`src/rtl/optimized_source_fir_filter_if.sv`:
```
// Stream bundle for the folded FIR filter: sample input channel plus
// filtered-sample output channel (the output has no back-pressure).
interface optimized_source_fir_filter_if;
  logic        s_axis_data_tvalid;
  logic [15:0] s_axis_data_tdata;
  logic        s_axis_data_tready;
  logic        m_axis_data_tvalid;
  logic [15:0] m_axis_data_tdata;

  modport master (
    output s_axis_data_tvalid,
    output s_axis_data_tdata,
    input  s_axis_data_tready,
    input  m_axis_data_tvalid,
    input  m_axis_data_tdata
  );

  modport slave (
    input  s_axis_data_tvalid,
    input  s_axis_data_tdata,
    output s_axis_data_tready,
    output m_axis_data_tvalid,
    output m_axis_data_tdata
  );
endinterface

```
`src/rtl/optimized_source_fir_filter.sv`:
```
// 8-tap symmetric low-pass FIR with folded tap pairs (4 multipliers).
// Pipeline: delay line -> pre-add -> multiply -> sum -> round/saturate.
module optimized_source_fir_filter #(
  parameter logic signed [15:0] COEF0 = -16'sd512,
  parameter logic signed [15:0] COEF1 = 16'sd0,
  parameter logic signed [15:0] COEF2 = 16'sd4608,
  parameter logic signed [15:0] COEF3 = 16'sd12288
) (
  input logic                          aclk,
  input logic                          areset,
  optimized_source_fir_filter_if.slave axis
);

  logic signed [15:0] taps [8];
  logic signed [16:0] pre  [4];
  logic signed [32:0] prod [4];
  logic signed [35:0] sum;
  logic signed [20:0] scaled;
  logic [3:0]         vld;
  logic               ready;
  logic               accept;
  logic               out_valid;
  logic signed [15:0] out_data;
  logic signed [15:0] sat_data;

  function automatic logic signed [15:0] coef_of(input int j);
    case (j)
      0:       coef_of = COEF0;
      1:       coef_of = COEF1;
      2:       coef_of = COEF2;
      default: coef_of = COEF3;
    endcase
  endfunction

  assign accept = axis.s_axis_data_tvalid & ready;

  // Ready is a register so it only rises on the first edge after reset release.
  always_ff @(posedge aclk or posedge areset) begin
    if (areset) ready <= 1'b0;
    else        ready <= 1'b1;
  end

  always_ff @(posedge aclk or posedge areset) begin
    if (areset) begin
      for (int i = 0; i < 8; i++) taps[i] <= '0;
    end else if (accept) begin
      taps[0] <= $signed(axis.s_axis_data_tdata);
      for (int i = 1; i < 8; i++) taps[i] <= taps[i-1];
    end
  end

  always_ff @(posedge aclk or posedge areset) begin
    if (areset) begin
      for (int j = 0; j < 4; j++) begin
        pre[j]  <= '0;
        prod[j] <= '0;
      end
      sum <= '0;
      vld <= '0;
    end else begin
      for (int j = 0; j < 4; j++) begin
        pre[j]  <= 17'(taps[j]) + 17'(taps[7-j]);
        prod[j] <= pre[j] * coef_of(j);
      end
      sum <= 36'(prod[0]) + 36'(prod[1]) + 36'(prod[2]) + 36'(prod[3]);
      vld <= {vld[2:0], accept};
    end
  end

  // Round half up at bit 14, then drop the Q15 fraction and clip to 16 bits.
  assign scaled = 21'((sum + 36'sd16384) >>> 15);

  always_comb begin
    sat_data = scaled[15:0];
    if (scaled > 21'sd32767)       sat_data = 16'sh7FFF;
    else if (scaled < -21'sd32768) sat_data = 16'sh8000;
  end

  always_ff @(posedge aclk or posedge areset) begin
    if (areset) begin
      out_valid <= 1'b0;
      out_data  <= '0;
    end else begin
      out_valid <= vld[3];
      if (vld[3]) out_data <= sat_data;
    end
  end

  assign axis.s_axis_data_tready = ready;
  assign axis.m_axis_data_tvalid = out_valid;
  assign axis.m_axis_data_tdata  = out_data;

endmodule

```
`src/flat_wrapper.sv`:
```
// flat-port wrapper written by rule: the top's interface ports become plain ports
module optimized_source_fir_filter_flat 
#(
  parameter logic signed [15:0] COEF0 = -16'sd512,
  parameter logic signed [15:0] COEF1 = 16'sd0,
  parameter logic signed [15:0] COEF2 = 16'sd4608,
  parameter logic signed [15:0] COEF3 = 16'sd12288
)
  (aclk, areset, axis_s_axis_data_tvalid, axis_s_axis_data_tdata, axis_s_axis_data_tready, axis_m_axis_data_tvalid, axis_m_axis_data_tdata);
  optimized_source_fir_filter_if axis_i ();
  input logic aclk;
  input logic areset;
  input wire logic [$bits(axis_i.s_axis_data_tvalid)-1:0] axis_s_axis_data_tvalid;
  input wire logic [$bits(axis_i.s_axis_data_tdata)-1:0] axis_s_axis_data_tdata;
  output wire logic [$bits(axis_i.s_axis_data_tready)-1:0] axis_s_axis_data_tready;
  output wire logic [$bits(axis_i.m_axis_data_tvalid)-1:0] axis_m_axis_data_tvalid;
  output wire logic [$bits(axis_i.m_axis_data_tdata)-1:0] axis_m_axis_data_tdata;
  assign axis_i.s_axis_data_tvalid = axis_s_axis_data_tvalid;
  assign axis_i.s_axis_data_tdata = axis_s_axis_data_tdata;
  assign axis_s_axis_data_tready = axis_i.s_axis_data_tready;
  assign axis_m_axis_data_tvalid = axis_i.m_axis_data_tvalid;
  assign axis_m_axis_data_tdata = axis_i.m_axis_data_tdata;
  optimized_source_fir_filter #(.COEF0(COEF0), .COEF1(COEF1), .COEF2(COEF2), .COEF3(COEF3)) u_core (.aclk(aclk), .areset(areset), .axis(axis_i));
endmodule
```
`config.mk`:
```
export PLATFORM = ihp-sg13g2
export DESIGN_NAME = optimized_source_fir_filter_flat
export DESIGN_NICKNAME = d
export VERILOG_FILES = /design/src/rtl/optimized_source_fir_filter_if.sv /design/src/rtl/optimized_source_fir_filter.sv /design/src/flat_wrapper.sv
export SDC_FILE = /design/constraint.sdc
export NUM_CORES = 1
export LEC_CHECK = 0
export BUFFER_PORTS_ARGS = -buffer_cell sg13g2_buf_2
export CAP_MARGIN = 20
export CORE_MARGIN = 18
export CORE_UTILIZATION = 55
export CTS_BUF_LIST = sg13g2_buf_8
export DETAILED_ROUTE_END_ITERATION = 8
export PLACE_DENSITY_LB_ADDON = 0.12
export SLEW_MARGIN = 20
export SYNTH_ARGS = -nofsm -noshare
export SYNTH_HDL_FRONTEND = slang
export SYNTH_SLANG_ARGS = --single-unit
export TNS_END_PERCENT = 30
```
`constraint.sdc`:
```
create_clock -name aclk -period 13.3 [get_ports aclk]
set_clock_uncertainty 0.2 [all_clocks]
set_input_delay 1.33 -clock aclk [delete_from_list [all_inputs] [get_ports aclk]]
set_output_delay 1.33 -clock aclk [all_outputs]
set_load 0.02 [all_outputs]
```
=== Word-level counts from Yosys, hierarchy flattened ===
Index checks and enable logic that the tools add are counted.

* Register bits after elaboration: 303
* Input bits: 19
* Output and inout port bits: 18
* Word-level logic and storage cells: 33

* $add $sub $neg: 7
* Multipliers: 2
* Magnitude comparators: 2
* Mux-type cells: 2
* Bitwise gates (word level): 1

{| class="wikitable"
|+ Operator list
! kind !! count
|-
| $add A16 B16 Y17 || 3
|-
| $add A36 B16 Y36 const B || 1
|-
| $add A34 B32 Y35 || 1
|-
| $add A33 B31 Y34 || 1
|-
| $mux W16 || 2
|-
| $neg A17 Y24 || 1
|-
| $mul A17 B5 Y22 const B || 1
|-
| $gt A21 B16 Y1 const B || 1
|-
| $lt A21 B16 Y1 const B || 1
|-
| $mul A17 B3 Y20 const B || 1
|-
| $and A1 B1 Y1 || 1
|}

=== Logic depth before layout (Yosys ltp) ===
* Depth after elaboration: 4
* Depth in mapped cells: 20
* Gate-level depth less buffers: 12

=== Worst setup path before layout ===
OpenSTA, ideal clock, no wires.

* Path kind: input port to flip-flop
* From: input axis_s_axis_data_tvalid
* To: register u_core.taps[105] in the netlist's numbering
* Setup time: 0.122 ns
* Data arrival time: 2.054 ns
* Path slack: 10.924 ns
* Cell stages on the path: 6
* Path buffers: 3
* Path through: nand2_1 > buf_1 > inv_1 > buf_1 > buf_1 > mux2_1

* Longest elaborated chain between the ends: 1

{| class="wikitable"
|+ RTL lines
! what !! line !! text
|-
| start: declaration || flat_wrapper.sv:13 || <nowiki>input wire logic [$bits(axis_i.s_axis_data_tvalid)-1:0] axis_s_axis_data_tvalid;</nowiki>
|-
| $and A1 B1 Y1 || optimized_source_fir_filter.sv:35 || <nowiki>assign accept = axis.s_axis_data_tvalid & ready;</nowiki>
|-
| end: declaration || optimized_source_fir_filter.sv:14 || <nowiki>logic signed [15:0] taps [8];</nowiki>
|}

Every way passes these cells.
A chain may end at the register's enable or synchronous reset.

==> results by group <==
Routing
  • Avg WL per Cell: 22.5 um
  • Number of nets with antenna violations after routing: 0
  • Number of iterations in the first detailed-routing pass: 4
  • DRC violation count after routing: 0
  • Wire length reported by the detailed router: 36.7 mm
  • Detailed Route Iter0 Violations: 418
  • Vias post-DR: around 10000
  • Detail-routed via count per cell: 6.16

Floorplan
  • Total Die Area: about 70000 um^2
  • I/O pin total: 37
  • Starting density of the core: 56.1%
  • Tap Cells: 0
  • Width of the die: 263 um
  • Number of standard-cell rows in the floorplan: 59
  • Chip height: 263 um
  • Placeable core region: 50400 um^2

CTS
  • Clock tree from TritonCTS: done
  • H-tree levels: 3
  • Largest buffer count on any clock path: 3
  • Worst-Skew Late Latency: 0.28 ns
  • Clock-pin slew of the registers on the worst-case setup and hold paths: approximately 0.03 ns
  • Root cell of the clock tree: sg13g2_buf_8
  • Number of buffers added by the clock tree synthesis step: 45
  • Post-cts sizing count: 0
  • TritonCTS Sinks: around 280
  • Post-CTS Setup Bufs: 0

Setup path
  • Cell-by-cell trace of the critical path: buf_2 -> inv_1 -> buf_1 -> buf_1 -> buf_1 -> buf_1 -> buf_1 -> buf_1
  • Required arrival time at the worst endpoint: 13.21 ns
  • Cell with the biggest individual delay on the critical path: sg13g2_buf_1
  • Max incr delay on CP: 0.24 ns
  • Buffers and inverters on the worst path: 8
  • Worst Path Arrival: 2.83 ns
  • Cell family with most CP delay: buffers and inverters
  • Most common cell type on the critical path: sg13g2_buf_1
  • Critical path launch point type: input pin
  • Type of destination of the critical path: async pin
  • Crit Path Max Fanout: 8
  • Setup CP Type: input pin to async pin

GRT
  • Global-route wire length before repair: 61.2 mm
  • Global route overflow: 0
  • Vias in the first global route: 10200
  • Gr usage total: 7.09%
  • Largest net degree at the start of global routing: 9
  • Antenna violations before repair: 0

Synthesis
  • Library cells used by synthesis: 40
  • Flops & latches, synth: 279
  • Post-synthesis sequential area ratio: 48.3%
  • Library cell occupying the most area in the post-synthesis netlist: sg13g2_dfrbpq_1
  • Net count after synthesis: about 1700
  • Top cells by area in the synthesized netlist: sg13g2_dfrbpq_1 (48%), sg13g2_xnor2_1 (8.7%), sg13g2_mux2_1 (8.1%)
  • Yosys warning count: 1
  • Mean area per synthesized cell: 17.0 um^2
  • Main synth FF type: sg13g2_dfrbpq_1
  • Summed instance area of the synthesized netlist: 28300 um^2
  • Count leader, synth: sg13g2_dfrbpq_1
  • Share of Yosys cell area claimed by the top area cell type: 48.3%
  • Most frequent cells after synthesis: sg13g2_dfrbpq_1 (279), sg13g2_xnor2_1 (169), sg13g2_buf_1 (160), sg13g2_nor2_1 (135), sg13g2_nand2_1 (127)
  • Post-synthesis cell count: roughly 1700

Cells and area
  • Layout filler cell count: 2624
  • N_diodes: 0
  • Share of post-route cells with drive strength above 1: 6.68%
  • Final net count: roughly 1600
  • Sequential cell area: approximately 14000 um^2
  • Layout Area Growth over Synthesis: 1.44%
  • Footprint of the multi-input gates: 12500 um^2

Min path
  • Hold Path Class: flip-flop to flip-flop

Run status
  • Run status: completed

Timing
  • Aggregate negative setup slack: 0 ns
  • Setup repair after global routing missed its margin: false
  • Final number of setup-violating endpoints: 0
  • Number of slew-limit violations in the final report: 0
  • Max-fanout violation count: 0
  • Count of endpoints failing hold in the final timing report: 0
  • Highest attainable clock frequency: 341 MHz
  • Period minus WS final: roughly 2.9 ns
  • Measured slew at the worst slew-check pin: a little over 0.4 ns
  • Fraction of the cycle the final worst path needs: 22.0%
  • Relative slew slack: 83.9%

Place
  • HPWL reported at the end of detailed placement: between 20 and 30 mm
  • Final Wtd Congestion: 0.464
  • Buffers on Ports: 36

Job
  • Count of maximum capacitance violations: 0
-- metrics by stage --
step	utilization [%]	instance area (um^2)	hold slack [ns]	instances	setup WS [ns]
after global routing	56.9	28700	0.0200	1631	10.20
final	56.9	28700	0.0123	1631	10.37
after global placement	54.5	27500	-0.0148	1576	10.04
after CTS	56.9	28700	0.0170	1631	10.31
after floorplan	-	28300	-0.0164	1660	6.85
after detailed placement	54.5	27500	-0.0158	1576	10.00
-- state kept, by name (all words and copies together) (netlist names) --
register	cells
u_core.sum	20
u_core.axis.m_axis_data_tdata	16
u_core.vld	4
u_core.taps	128
u_core.axis.s_axis_data_tready	1
u_core.prod	58
u_core.axis.m_axis_data_tvalid	1
u_core.pre	51
-- placed cells by master (no fill, tap or decap), types with 2 or more instances in the layout --
master / Yosys / final
sg13g2_nor4_2: 4 / 4
sg13g2_a21oi_2: 4 / 4
sg13g2_inv_2: 1 / 2
sg13g2_nor3_2: 3 / 3
sg13g2_xor2_1: 58 / 58
sg13g2_and2_1: 33 / 33
sg13g2_nor3_1: 27 / 27
sg13g2_or4_1: 2 / 2
sg13g2_inv_1: 59 / 61
sg13g2_nand3_1: 25 / 25
sg13g2_or2_1: 25 / 25
sg13g2_buf_2: 27 / 36
sg13g2_and3_1: 8 / 8
sg13g2_nand2b_1: 11 / 11
sg13g2_o21ai_1: 126 / 126
sg13g2_nor2_1: 135 / 135
sg13g2_a221oi_1: 19 / 19
sg13g2_nand4_1: 6 / 6
sg13g2_nor4_1: 10 / 10
sg13g2_a21oi_1: 99 / 99
sg13g2_nor2_2: 5 / 5
sg13g2_nand2_1: 127 / 127
sg13g2_and4_1: 2 / 2
sg13g2_mux2_1: 126 / 126
sg13g2_dfrbpq_1: 279 / 279
sg13g2_buf_8: 11 / 49
sg13g2_a22oi_1: 29 / 29
sg13g2_dlygate4sd3_1: 0 / 2
sg13g2_a21o_1: 26 / 26
sg13g2_or3_1: 5 / 5
sg13g2_xnor2_1: 169 / 169
sg13g2_nor2b_1: 21 / 21
sg13g2_buf_1: 160 / 83
sg13g2_nand3b_1: 7 / 7
-- metal layers --
metal | track usage (%) | routed length (um) | vias up
Metal5 | 0 | 0 | -
Metal4 | 0 | 566 | 0
Metal3 | 11.6 | 16400 | 133
Metal2 | 17.3 | 19700 | 4310
Metal1 | - | - | 5607
-- worst paths after layout --
check                                           start                           to  slack [ns]  depth (start not counted)
max                                            areset   u_core.prod[112]$_DFF_PP0_       10.37                          8
max in group aclk             axis_s_axis_data_tvalid  u_core.taps[38]$_DFFE_PP0P_       10.50                          8
min in group asynchronous                      areset     u_core.sum[31]$_DFF_PP0_        1.16                          2
min reg2reg                   u_core.vld[0]$_DFF_PP0_      u_core.vld[1]$_DFF_PP0_        0.01                          0
max reg2reg                u_core.prod[115]$_DFF_PP0_     u_core.sum[34]$_DFF_PP0_       10.67                         12
min                           u_core.vld[0]$_DFF_PP0_      u_core.vld[1]$_DFF_PP0_        0.01                          0
-- kinds of logic after synthesis --
| family | share of synthesized area, % |
|---|---|
| compound gates | 10.7 |
| xor+xnor | 11.7 |
| buf+inv | 7.31 |
| flops | 48.3 |
| mux | 8.09 |
| other cells | 0.0257 |
| simple gates | 13.9 |
-- timing repair --
item | 4_1_cts | 5_1_grt
hold endpoints to repair | 2 | 0
hold buffers | 2 | 0
setup endpoints to repair | 0 | 0
-- cell type report --
class	count	area share (%)
multi-input cells	1117	43.7
flip-flops and latches	279	47.7
inverters	60	1.14
tie cells	1	0.0253
repair buffers	121	3.35
clock buffers	49	4.03
clock inverters	4	0.101
Power is left out: the tool's default activity adds up to more than one toggle a clock period on the data nets, which glitch-free logic cannot reach.
